===== src/rtl/ccff_chain_loader.sv =====
// Configuration-chain loader: fetches bitstream words from a valid/ready source and
// shifts them LSB-first into a ccff chain of CHAIN_LEN bits, tracking tail parity.
module ccff_chain_loader #(
   parameter int WORD_W    = 8,
   parameter int CHAIN_LEN = 64
) (
   input  logic              prog_clk,
   input  logic              prog_rst_n,
   input  logic              start,
   input  logic              abort,
   input  logic [WORD_W-1:0] word_data,
   input  logic              word_valid,
   output logic              word_ready,
   output logic              ccff_head,
   output logic              ccff_shift_en,
   input  logic              ccff_tail,
   output logic              busy,
   output logic              done,
   output logic              tail_parity
);

   localparam int CW = $clog2(CHAIN_LEN + 1);
   localparam int WW = $clog2(WORD_W + 1);
   localparam logic [CW-1:0] CNT_LAST  = CW'(CHAIN_LEN - 1);
   localparam logic [WW-1:0] WBIT_LAST = WW'(WORD_W - 1);

   typedef enum logic [1:0] {IDLE, FETCH, SHIFT, DONE} state_t;

   state_t            state_q, state_d;
   logic [CW-1:0]     cnt_q, cnt_d;
   logic [WW-1:0]     wbit_q, wbit_d;
   logic [WORD_W-1:0] sreg_q, sreg_d;
   logic              parity_q, parity_d;
   logic              shift_en;
   logic              xfer;

   always_ff @(posedge prog_clk or negedge prog_rst_n) begin
      if (!prog_rst_n) begin
         state_q <= IDLE;
      end else begin
         state_q <= state_d;
      end
   end

   // abort overrides every other transition; the chain-length limit wins over a word boundary
   always_comb begin
      state_d = state_q;
      if (abort) begin
         state_d = IDLE;
      end else begin
         case (state_q)
            IDLE:    if (start) state_d = FETCH;
            FETCH:   if (word_valid) state_d = SHIFT;
            SHIFT: begin
               if (cnt_q == CNT_LAST)        state_d = DONE;
               else if (wbit_q == WBIT_LAST) state_d = FETCH;
            end
            DONE:    state_d = IDLE;
            default: state_d = IDLE;
         endcase
      end
   end

   always_comb begin
      word_ready    = (state_q == FETCH) && !abort;
      shift_en      = (state_q == SHIFT) && !abort;
      ccff_shift_en = shift_en;
      ccff_head     = shift_en & sreg_q[0];
      busy          = (state_q != IDLE);
      done          = (state_q == DONE);
      tail_parity   = parity_q;
   end

   assign xfer = word_ready && word_valid;

   always_comb begin
      cnt_d    = cnt_q;
      wbit_d   = wbit_q;
      sreg_d   = sreg_q;
      parity_d = parity_q;
      if ((state_q == IDLE) && start && !abort) begin
         cnt_d    = '0;
         parity_d = 1'b0;
      end
      if (xfer) begin
         sreg_d = word_data;
         wbit_d = '0;
      end
      if (shift_en) begin
         sreg_d   = sreg_q >> 1;
         wbit_d   = wbit_q + 1'b1;
         cnt_d    = cnt_q + 1'b1;
         parity_d = parity_q ^ ccff_tail;
      end
   end

   always_ff @(posedge prog_clk or negedge prog_rst_n) begin
      if (!prog_rst_n) begin
         cnt_q    <= '0;
         wbit_q   <= '0;
         sreg_q   <= '0;
         parity_q <= 1'b0;
      end else begin
         cnt_q    <= cnt_d;
         wbit_q   <= wbit_d;
         sreg_q   <= sreg_d;
         parity_q <= parity_d;
      end
   end

endmodule

===== config.mk =====
export PLATFORM = asap7
export DESIGN_NAME = ccff_chain_loader
export DESIGN_NICKNAME = d
export VERILOG_FILES = /design/src/rtl/ccff_chain_loader.sv
export SDC_FILE = /design/constraint.sdc
export NUM_CORES = 1
export LEC_CHECK = 0
export CAP_MARGIN = 20
export CORE_ASPECT_RATIO = 0.6
export CORE_MARGIN = 1
export CORE_UTILIZATION = 60
export CORNER = BC
export DETAILED_ROUTE_END_ITERATION = 6
export DONT_BUFFER_PORTS = 1
export PLACE_DENSITY = 0.74
export SLEW_MARGIN = 20
export SYNTH_ARGS = -nofsm -noshare
export SYNTH_HDL_FRONTEND = slang
export SYNTH_SLANG_ARGS = --single-unit

===== constraint.sdc =====
# times in ps, capacitances in fF
create_clock -name prog_clk -period 220 [get_ports prog_clk]
set_input_delay 11 -clock prog_clk [delete_from_list [all_inputs] [get_ports prog_clk]]
set_output_delay 11 -clock prog_clk [all_outputs]
set_load 5 [all_outputs]

# After elaboration in Yosys (flattened, before gate mapping)
# Index checks and enable logic that the tools add are counted.
[op_classes]
n_addsub = 2
mul = 0
div = 0
n_lt_le_gt_ge = 0
eq_ne = 8
n_shift = 0
n_mux = 14
bitwise = 2
reduce_logical = 11
[ops]
columns = ["cell", "count"]
rows = [
  ["two-way mux 8 bit", 2],
  ["two-way mux 7 bit", 2],
  ["two-way mux 2 bit", 5],
  ["two-way mux 4 bit", 2],
  ["one-hot mux 2 bit (4 select lines)", 1],
  ["adder 7 x 1 -> 7 bit, second input constant", 1],
  ["== test 7 x 6 -> 1 bit, second input constant", 1],
  ["inequality test 3 bit, second input constant", 2],
  ["nonzero test 2 bit", 3],
  ["logical AND 1 bit", 5],
  ["adder 4 x 1 -> 4 bit, second input constant", 1],
  ["== test 2 bit, second input constant", 2],
  ["== test 4 x 3 -> 1 bit, second input constant", 1],
  ["inequality test 4 bit, second input constant", 1],
  ["AND reduction 3 bit", 1],
  ["== test 2 x 1 -> 1 bit, second input constant", 1],
  ["zero test 2 bit", 1],
  ["two-way mux 1 bit", 2],
  ["AND 1 bit", 1],
  ["zero test 1 bit", 1],
  ["bitwise XOR 1 bit", 1],
]
[totals]
regBits = 22
latchBits = 0
mem_bits_rw = 0
romBits = 0
input_bits = 14
output_inout_bits = 6
wordCells = 42
mem_count = 0

# Logic depth before layout (Yosys ltp)
# Gate-level depths: netlist of the first run.
[depth]
depth_word = 5
depth_mapped = 6
mapped_depth_nobuf = 5

# Worst setup path after synthesis of the first run
# Ideal clock, no wire load.
[synth_timing]
path_kind = "flip-flop to flip-flop"
startpoint = "register state_q[0]"
endpoint = "register wbit_q[3]"
setup_time_ps = 15.3
arrival_time_ps = 154.8
required_ps = 204.7
setup_slack_ps = 49.9
stages_incl_launch_ff = 6
path_buffers = 1
period_less_slack_ps = 170.1
path_cell_list = "DFFASRHQNx1 > INVx2 > OR3x2 > BUFx6f > OR4x1 > OAI21x1"
[synth_between]
elab_chain_cells = 4
[synth_rtl]
columns = ["item", "line", "text"]
rows = [
  ["start: declaration", "29", "state_t state_q, state_d;"],
  ["start signal: assignment", "41", "state_q <= state_d;"],
  ["== test 2 x 1 -> 1 bit", "65", "word_ready = (state_q == FETCH) && !abort;"],
  ["logical AND 1 bit", "65", ""],
  ["logical AND 1 bit", "74", "assign xfer = word_ready && word_valid;"],
  ["nonzero test 2 bit (no source line)", "--", ""],
  ["end signal: assignment", "105", "wbit_q <= wbit_d;"],
  ["end: declaration", "31", "logic [WW-1:0] wbit_q, wbit_d;"],
]
# Several ways; a longest one is shown, not always the timed one.
# A chain may end at the register's enable or synchronous reset.

# Final worst setup path of the first run
[layout_timing]
startpoint = "register state_q[1]"
endpoint = "register parity_q, in the netlist tail_parity"
[layout_rtl]
columns = ["item", "line", "text"]
rows = [
  ["== test 2 bit (*)", "66", "shift_en = (state_q == SHIFT) && !abort;"],
  ["logical AND 1 bit (*)", "66", ""],
  ["via ccff_shift_en", "15", "output logic ccff_shift_en,"],
  ["two-way mux 1 bit or nonzero test 2 bit (tied branches)", "--", ""],
  ["end signal: assignment", "107", "parity_q <= parity_d;"],
  ["end: declaration", "33", "logic parity_q, parity_d;"],
]
# Mark *: on every way through the listed nets, which the timed path passes. The rest lies on a longest branch.

==> impl_metrics.py, run 1 <==
metrics = {
    "status": {
        "status": "complete, no violations",
    },
    "worst_setup_path": {
        "rr_endpoint": "tail_parity$_DFFE_PN0P_",
        "rr_worst_depth": 5,
        "r2r_setup_slack_ps": 19,
        "critPathSlowestCell": "DFFASRHQNx1",
        "required_ps": 243,
        "r2r-start": "state_q[1]$_DFFE_PN0P_",
        "cp_max_fo": 19,
        "crit_path_end_kind": "flop",
        "path_class": "flop to flop",
        "cp-startpoint": "state_q[1]$_DFFE_PN0P_",
        "crit_chain": "OR3x2 -> INVx4 -> AO21x1 -> OA21x2 -> BUFx2",
        "worstPathArrival_ps": 224,
        "critPathLaunchType": "flop",
        "critPathMaxStageDelay_ps": 58,
    },
    "clock_tree": {
        "cts.clk_slew.worst_paths_ps": 28,
        "clk_latency_ps": 36,
        "clock_path_buffers": 2,
        "cts.sinks": 22,
        "cts_tree": "done",
        "root_buffer": "BUFx2",
        "htreeDepth": 1,
        "cts_buffers": 3,
    },
    "sta": {
        "setup_viol": 0,
        "post-route-period-util_pct": 91.3,
        "hold_ws_ps": 4.17,
        "rsz0062_at_grt": "no",
        "hold_viol": 0,
        "setup_tns_ps": 0,
        "fmax_mhz": 4980,
        "period_needed_ps": 201,
        "finalClockSkew_ps": 3.29,
        "slew_headroom_pct": 78.4,
        "worst_pin_slew_ps": 69.2,
        "finalMaxSlewViolations": 0,
    },
    "finish": {
        "utilization_pct": 69.9,
        "nNetsFinal": 188,
        "postLayoutCellArea_sq_um": 22.2,
        "area_growth_pct": 12.9,
        "num_antenna_cells": 0,
        "drive_gt1_share_pct": 27.9,
    },
    "synthesis": {
        "ys_types": 31,
        "syn_avg_cell_area_sq_um": 0.144,
        "synth_area_leader_cell": "DFFASRHQNx1",
        "yosysWarnings": 1,
        "synth_cells": 136,
        "synthArstFlopShare_pct": 100,
        "ys_seq_area_share_pct": 42.5,
        "synth_ff_type": "DFFASRHQNx1",
        "ys_top_cells_by_area": "DFFASRHQNx1, AOI21x1, OA211x2, INVx1, OR5x1",
        "netlist_area_sq_um": 19.6,
        "ys_seq_elements": 22,
        "synth_top_area_share_pct": 42.5,
    },
    "floorplan": {
        "rows": 16,
        "fp.dieH_microns": 6.43,
        "coreArea_sq_um": 31.7,
        "start_util_pct": 61.9,
        "ios": 20,
        "die_area_sq_um": 60.3,
        "die-width_microns": 9.38,
    },
    "global_route": {
        "grt-ovfl-total": 0,
        "grt_usage_pct": 7.90,
        "grt_pass1_wl_microns": 615,
        "grt_max_degree": 23,
        "grt_pass1_vias": 1317,
    },
    "min_path": {
        "min_to": "wbit_q[3]$_DFFE_PN0P_",
        "holdPathStages": 4,
        "min_from": "abort",
        "hp-class": "input port to flop",
    },
    "pwr": {
        "finalPower_uw": 459,
        "p_per_area_nw_per_um2": 20700,
        "ir_drop_mv": 4.43,
        "leakage_nw": 9.49,
    },
    "drt": {
        "first_pass_iters": 2,
        "totalWireLength_microns": 370,
        "wl_per_cell_microns": 1.81,
        "drtAntennaViolNets": 0,
        "m2_length_microns": 123,
        "dr_total_vias": 1458,
        "m4_wirelength_microns": 58,
        "viasPerCell": 7.15,
        "route.m3.wl_microns": 172,
        "drt_iter0_markers": 45,
        "drc": 0,
    },
    "placed_design": {
        "place_hpwl_microns": 256,
        "postPlaceCellArea_sq_um": 20.6,
        "place.port_buffers": 0,
        "gp_congestion": 0.530,
    },
    "flow_run": {
        "drv_cap": 0,
    },
}
how the worst max path moves through the flow:
| stage | slack, ps | cells past startpoint | endpoint |
|---|---|---|---|
| floorplan | 50 | 5 | wbit_q[3]$_DFFE_PN0P_ |
| global placement | 38 | 4 | wbit_q[2]$_DFFE_PN0P_ |
| detailed placement | 36 | 4 | tail_parity$_DFFE_PN0P_ |
| CTS | 20 | 5 | tail_parity$_DFFE_PN0P_ |
| global route | 16 | 5 | tail_parity$_DFFE_PN0P_ |
| finish | 19 | 5 | tail_parity$_DFFE_PN0P_ |
layout make-up:
type	instances	area [sq um]
multi-input cells	83	9.17
inverters	22	1.05
repair buffers	20	1.49
fillers	172	9.56
well taps	32	0.933
clock buffers	3	0.219
flip-flops and latches	22	8.34
tie cells	22	0.962
layout by cell type, fill, tap and decap left out, drive strengths merged:
cell       Yosys  routed
OA21           4       4
OR4            5       5
AND3           6       6
BUF            8      23
INV           22      22
AO31           2       2
AO21           7       7
AND5           1       1
TIEHI          1      22
OR2            3       3
AO22           1       1
OAI21          4       4
NOR2           4       4
NOR3           1       1
OA31           1       1
DFFASRHQN     22      22
AOI21         10      10
OA211          9       9
AND4           6       6
NAND3          1       1
AO211          1       1
OR3            6       6
NAND2          4       4
OR5            7       7
synth_stat cells (all sizes together), types with 5 or more instances:
library cell and n:
AND4 6, OR3 6, AOI21 10, INV 22
OR4 5, OA211 9, AND3 6, AO21 7
OR5 7, BUF 8, DFFASRHQN 22
cells by family (layout without fill, tap and decap cells):
logic type / Yosys count / after routing / synth area share, %
buffers and inverters: 30 / 45 / 10.5
AOI/OAI and AO/OA: 39 / 39 / 24.3
and+or+nand+nor: 44 / 44 / 22.4
other: 1 / 22 / 0.223
DFF: 22 / 22 / 42.5
state kept, by name, summed over array words and instances (netlist names):
signal       count
cnt_q            7
sreg_q           8
state_q          2
tail_parity      1
wbit_q           4
power breakdown:
| part | switching, mW | internal, mW |
|---|---|---|
| clock | 0.0442 | 0.0188 |
| combinational | 0.0794 | 0.0816 |
| sequential | 0.0487 | 0.187 |
routing by layer:
layer	track usage [%]	up-vias	part of all wire, %
M1	-	540	-
M2	19.2	767	33
M3	15.0	132	46
M4	2.65	19	16
M5	1.75	0	4.1
M6	0	0	0
M7	0	-	0
per-stage QoR:
step                      cells  worst slack [ps]
after floorplan             157              49.9
after global placement      183              38.0
after detailed placement    183              36.4
after CTS                   201              19.7
after global routing        204              15.8
final                       204              19.1
what timing repair did:
item / in CTS / in global routing
setup endpoints to repair: 0 / 0
resized for setup: 0 / 0
setup buffers: 0 / 0
hold endpoints to repair: 35 / 3
hold buffers: 15 / 3
worst max-delay path: cells and delay by family (launching register included):
family                 cells  cell delay, ps
AND/OR/NAND/NOR            1              53
AO/OA/AOI/OAI              2              34
buffers and inverters      2              41
flip-flops                 1              58
Note: power is estimated with default switching activity, not from simulation.
==> inputs of run 2 (changes only) <==
--- a/config.mk
+++ b/config.mk
@@ -8,11 +8,12 @@
 export CAP_MARGIN = 20
 export CORE_ASPECT_RATIO = 0.6
 export CORE_MARGIN = 1
-export CORE_UTILIZATION = 60
+export CORE_UTILIZATION = 43
 export CORNER = BC
+export CTS_CLUSTER_SIZE = 24
 export DETAILED_ROUTE_END_ITERATION = 6
 export DONT_BUFFER_PORTS = 1
-export PLACE_DENSITY = 0.74
+export PLACE_DENSITY = 0.56
 export SLEW_MARGIN = 20
 export SYNTH_ARGS = -nofsm -noshare
 export SYNTH_HDL_FRONTEND = slang
==> run 2 against run 1 <==
  * Die area grew 29%
  * Maximum frequency shrank 3.7%
  * Largest power group unchanged
  * Combinational power is essentially flat
  * Sequential power is essentially flat
  * Count of clock-buffer cells in the layout grew 1
  * Critical endpoint is now ccff_shift_en
  * Setup slack lost 7.8 ps
  * Hold slack lost 2.5 ps
  * Via count grew 0.62%
  * Total power grew 4.9%
==> impl_metrics.py, run 2 (synthesis gave the netlist of run 1 again) <==
metrics = {
    "floorplan": {
        "fp.dieH_microns": 7.23,
        "rows": 19,
        "start_util_pct": 44.0,
        "die_area_sq_um": 77.5,
        "coreArea_sq_um": 44.6,
        "die-width_microns": 10.7,
        "ios": 20,
    },
    "pwr": {
        "ir_drop_mv": 3.75,
        "p_per_area_nw_per_um2": 21400,
        "leakage_nw": 9.70,
    },
    "finish": {
        "num_antenna_cells": 0,
        "multiInputGateArea_sq_um": 9.17,
        "largest_register_ffs": 8,
        "largestRegisters": "sreg_q: 8 flops, cnt_q: 7 flops, wbit_q: 4 flops",
        "drive_gt1_share_pct": 28.3,
        "layout_common_cells": "DFFASRHQNx1, TIEHIx1, BUFx2",
        "area.sequential_sq_um": 8.34,
        "area_growth_pct": 14.8,
        "regMostFlops": "sreg_q",
        "fin_cells": 211,
        "nFillCells": 249,
        "nNetsFinal": 188,
    },
    "global_route": {
        "grt_max_degree": 23,
        "grt_usage_pct": 6.57,
        "grt_pass1_vias": 1379,
        "grt-ovfl-total": 0,
        "grt_pass1_wl_microns": 636,
    },
    "drt": {
        "drtAntennaViolNets": 0,
        "drc": 0,
        "viasPerCell": 6.95,
        "drt_iter0_markers": 50,
        "dr_total_vias": 1467,
        "totalWireLength_microns": 382,
        "first_pass_iters": 3,
        "wl_per_cell_microns": 1.81,
    },
    "sta": {
        "post-route-period-util_pct": 94.8,
        "fmax_mhz": 4790,
        "rsz0062_at_grt": "no",
        "worst_pin_slew_ps": 73.8,
        "finalClockSkew_ps": 3.79,
        "hold_ws_ps": 1.71,
        "setup_tns_ps": 0,
        "slew_headroom_pct": 76.9,
        "hold_viol": 0,
        "setup_viol": 0,
        "period_needed_ps": 209,
        "finalMaxSlewViolations": 0,
    },
    "status": {
        "status": "complete, no violations",
    },
    "min_path": {
        "holdPathStages": 4,
        "min_from": "word_data[6]",
        "hp-class": "input port to flop",
        "min_to": "sreg_q[6]$_DFFE_PN0P_",
    },
    "clock_tree": {
        "cts_tree": "done",
        "clk_latency_ps": 36,
        "root_buffer": "BUFx2",
        "cts.sinks": 22,
        "cts_buffers": 3,
        "ctsHoldBuffers": 17,
        "htreeDepth": 1,
        "clock_path_buffers": 2,
        "cts_resized": 0,
        "postCtsSetupRepairBufs": 0,
        "cts.clk_slew.worst_paths_ps": 27,
    },
    "worst_setup_path": {
        "critPathLaunchType": "flop",
        "r2r_setup_slack_ps": 32,
        "r2r-start": "state_q[1]$_DFFE_PN0P_",
        "cp-startpoint": "state_q[1]$_DFFE_PN0P_",
        "cp_max_fo": 19,
        "crit_path_end_kind": "output pin",
        "path_class": "flop to output pin",
        "rr_worst_depth": 5,
        "worstPathArrival_ps": 198,
        "required_ps": 209,
        "rr_endpoint": "tail_parity$_DFFE_PN0P_",
    },
    "placed_design": {
        "place.port_buffers": 0,
        "dp_cells": 190,
        "gp_congestion": 0.527,
        "place_hpwl_microns": 275,
    },
    "flow_run": {
        "drv_cap": 0,
    },
}
==> run 2: per-stage QoR <==
stage | cell area [sq um] | setup slack [ps] | utilization (%) | power (mW)
floorplan | 20.5 | 49.9 | - | 0.375
global placement | 20.9 | 43.8 | 46.8 | 0.384
detailed placement | 20.9 | 42.4 | 46.8 | 0.386
CTS | 22.5 | 11.7 | 50.5 | 0.484
global route | 22.5 | 6.11 | 50.5 | 0.499
finish | 22.5 | 11.4 | 50.5 | 0.482
==> run 2: how the worst max path moves through the flow <==
stage,to,slack (ps),depth (start not counted)
finish,ccff_shift_en,11,3
detailed placement,sreg_q[6]$_DFFE_PN0P_,42,3
CTS,ccff_shift_en,12,3
global route,ccff_shift_en,6,3
floorplan,wbit_q[3]$_DFFE_PN0P_,50,5
global placement,sreg_q[6]$_DFFE_PN0P_,44,3
==> run 2: critical path: stages (launching register included) <==
cell and delay, ps:
DFFASRHQNx1 62, OR3x2 54, INVx4 16, BUFx3 26
==> run 2: per-layer routing <==
metal	GRT usage, %	up-vias	wire [microns]
M1	-	541	-
M2	15.7	817	151
M3	12.7	93	180
M4	2.33	16	37
M5	1.50	0	13
M6	0	0	0
M7	0	-	0
==> run 2: layout make-up <==
| class | instances | area share, % |
|---|---|---|
| clock buffer | 4 | 1.75 |
| timing repair buffer | 20 | 6.67 |
| multi-input combinational | 83 | 40.7 |
| tie | 22 | 4.27 |
| inverter | 22 | 4.66 |
| tap | 38 | 4.92 |
| sequential | 22 | 37.0 |
==> run 2: where the power goes <==
part	internal, mW	leakage (nW)	total, mW	switching (mW)
clock network	0.0391	0.283	0.0849	0.0458
registers	0.187	2.41	0.236	0.0498
logic	0.0817	7.01	0.161	0.0790
total	0.307	9.70	0.482	0.175
==> inputs of run 3 (changes only) <==
--- a/config.mk
+++ b/config.mk
@@ -13,6 +13,7 @@
 export CTS_CLUSTER_SIZE = 24
 export DETAILED_ROUTE_END_ITERATION = 6
 export DONT_BUFFER_PORTS = 1
+export HOLD_SLACK_MARGIN = 2.0
 export PLACE_DENSITY = 0.56
 export SLEW_MARGIN = 20
 export SYNTH_ARGS = -nofsm -noshare
==> run 3 against run 2 <==
  * Total power up 0.20%
  * Critical path depth stayed put
  * Combinational power hardly changed
  * Die area unchanged
  * Setup slack gained 0.27 ps
  * Clock power about the same
  * Cell count is 0.47% higher
  * Critical path type unchanged
  * Largest cell class unchanged
  * Largest power group unchanged
==> impl_metrics.py, run 3 (synthesis gave the netlist of run 1 again) <==
metrics = {
    "status": {
        "status": "complete, no violations",
    },
    "worst_setup_path": {
        "crit_buf_inv": 2,
        "critPathTopFamily": "flip-flops",
        "rr_endpoint": "tail_parity$_DFFE_PN0P_",
        "path_class": "flop to output pin",
        "crit_path_end_kind": "output pin",
        "crit_chain": "OR3x2 -> INVx4 -> BUFx3",
        "critPathSlowestCell": "DFFASRHQNx1",
        "cp_max_fo": 19,
        "rr_worst_depth": 5,
        "required_ps": 209,
        "critPathMaxStageDelay_ps": 62,
        "r2r_setup_slack_ps": 32,
        "worstPathArrival_ps": 197,
        "critPathLaunchType": "flop",
        "r2r-start": "state_q[1]$_DFFE_PN0P_",
    },
    "drt": {
        "drt_iter0_markers": 59,
        "totalWireLength_microns": 384,
        "m4_wirelength_microns": 39,
        "route.m3.wl_microns": 180,
        "first_pass_iters": 3,
        "drtAntennaViolNets": 0,
        "viasPerCell": 6.93,
        "drc": 0,
        "m2_length_microns": 148,
        "dr_total_vias": 1470,
        "wl_per_cell_microns": 1.81,
    },
    "global_route": {
        "grt_pass1_vias": 1378,
        "grt_pass1_wl_microns": 637,
        "grt_usage_pct": 6.58,
        "grt-ovfl-total": 0,
        "grt_max_degree": 23,
    },
    "clock_tree": {
        "cts_buffers": 3,
        "postCtsSetupRepairBufs": 0,
        "root_buffer": "BUFx2",
        "cts_resized": 0,
        "cts.clk_slew.worst_paths_ps": 28,
        "clock_path_buffers": 2,
        "clk_latency_ps": 36,
        "cts.sinks": 22,
        "ctsHoldBuffers": 18,
        "cts_tree": "done",
        "htreeDepth": 1,
    },
    "floorplan": {
        "start_util_pct": 44.0,
        "die-width_microns": 10.7,
        "rows": 19,
        "coreArea_sq_um": 44.6,
        "ios": 20,
        "fp.dieH_microns": 7.23,
        "die_area_sq_um": 77.5,
    },
    "finish": {
        "largest_register_ffs": 8,
        "num_antenna_cells": 0,
        "largestRegisters": "sreg_q: 8 flops, cnt_q: 7 flops, wbit_q: 4 flops",
        "multiInputGateArea_sq_um": 9.17,
        "area.sequential_sq_um": 8.34,
        "area_growth_pct": 15.2,
        "nNetsFinal": 189,
        "regMostFlops": "sreg_q",
        "layout_common_cells": "DFFASRHQNx1, TIEHIx1, BUFx2",
        "postLayoutCellArea_sq_um": 22.6,
        "nFillCells": 247,
        "drive_gt1_share_pct": 28.7,
    },
    "placed_design": {
        "place_hpwl_microns": 275,
        "place.port_buffers": 0,
        "postPlaceCellArea_sq_um": 20.9,
        "gp_congestion": 0.527,
    },
    "sta": {
        "setup_viol": 0,
        "worst_pin_slew_ps": 74.9,
        "hold_viol": 0,
        "hold_ws_ps": 3.12,
        "slew_headroom_pct": 76.6,
        "setup_tns_ps": 0,
        "rsz0062_at_grt": "no",
        "post-route-period-util_pct": 94.7,
        "finalClockSkew_ps": 3.81,
        "fmax_mhz": 4800,
        "finalMaxSlewViolations": 0,
        "period_needed_ps": 208,
    },
    "min_path": {
        "hp-class": "input port to asynchronous set/reset pin",
    },
    "pwr": {
        "p_per_area_nw_per_um2": 21400,
        "ir_drop_mv": 3.76,
        "leakage_nw": 9.74,
    },
    "flow_run": {
        "drv_cap": 0,
    },
}
[run 3: cell types whose count changed in the layout (fill, tap and decap cells not counted)]
cell,previous run,this run
BUFx2,20,21
[run 3: through the flow]
stage / power [mW] / util [%] / setup slack [ps] / instances
floorplan: 0.375 / - / 49.9 / 157
global placement: 0.384 / 46.8 / 43.8 / 190
detailed placement: 0.386 / 46.8 / 42.4 / 190
CTS: 0.484 / 50.7 / 11.7 / 212
global route: 0.500 / 50.7 / 6.11 / 212
finish: 0.483 / 50.7 / 11.6 / 212
[run 3: per-layer routing]
| layer | track usage (%) | vias to the layer above | part of all wire (%) |
|---|---|---|---|
| M7 | 0 | - | 0 |
| M5 | 1.62 | 0 | 3.9 |
| M3 | 12.6 | 90 | 47 |
| M1 | - | 543 | - |
| M6 | 0 | 0 | 0 |
| M2 | 15.8 | 821 | 39 |
| M4 | 2.33 | 16 | 10 |
[run 3: worst max-delay path by stage]
| stage | to | start | cells after the start |
|---|---|---|---|
| global route | ccff_shift_en | state_q[1]$_DFFE_PN0P_ | 3 |
| CTS | ccff_shift_en | state_q[1]$_DFFE_PN0P_ | 3 |
| global placement | sreg_q[6]$_DFFE_PN0P_ | state_q[1]$_DFFE_PN0P_ | 3 |
| finish | ccff_shift_en | state_q[1]$_DFFE_PN0P_ | 3 |
| floorplan | wbit_q[3]$_DFFE_PN0P_ | state_q[0]$_DFFE_PN0P_ | 5 |
| detailed placement | sreg_q[6]$_DFFE_PN0P_ | state_q[1]$_DFFE_PN0P_ | 3 |
[run 3: final cells by class]
cell class,instances,share of cell area (%)
inverters,22,4.65
repair buffers,21,6.97
multi-input cells,83,40.6
flip-flops and latches,22,36.9
well taps,38,4.90
tie cells,22,4.26
clock buffers,4,1.74
[run 3: worst min-delay path, delay by kind of cell]
family	cells	cell delay, ps
buf+inv	3	56
[run 3: power breakdown]
| part | switching (mW) | internal [mW] |
|---|---|---|
| registers | 0.0500 | 0.187 |
| logic | 0.0791 | 0.0819 |
| clock network | 0.0462 | 0.0391 |
| total | 0.175 | 0.308 |
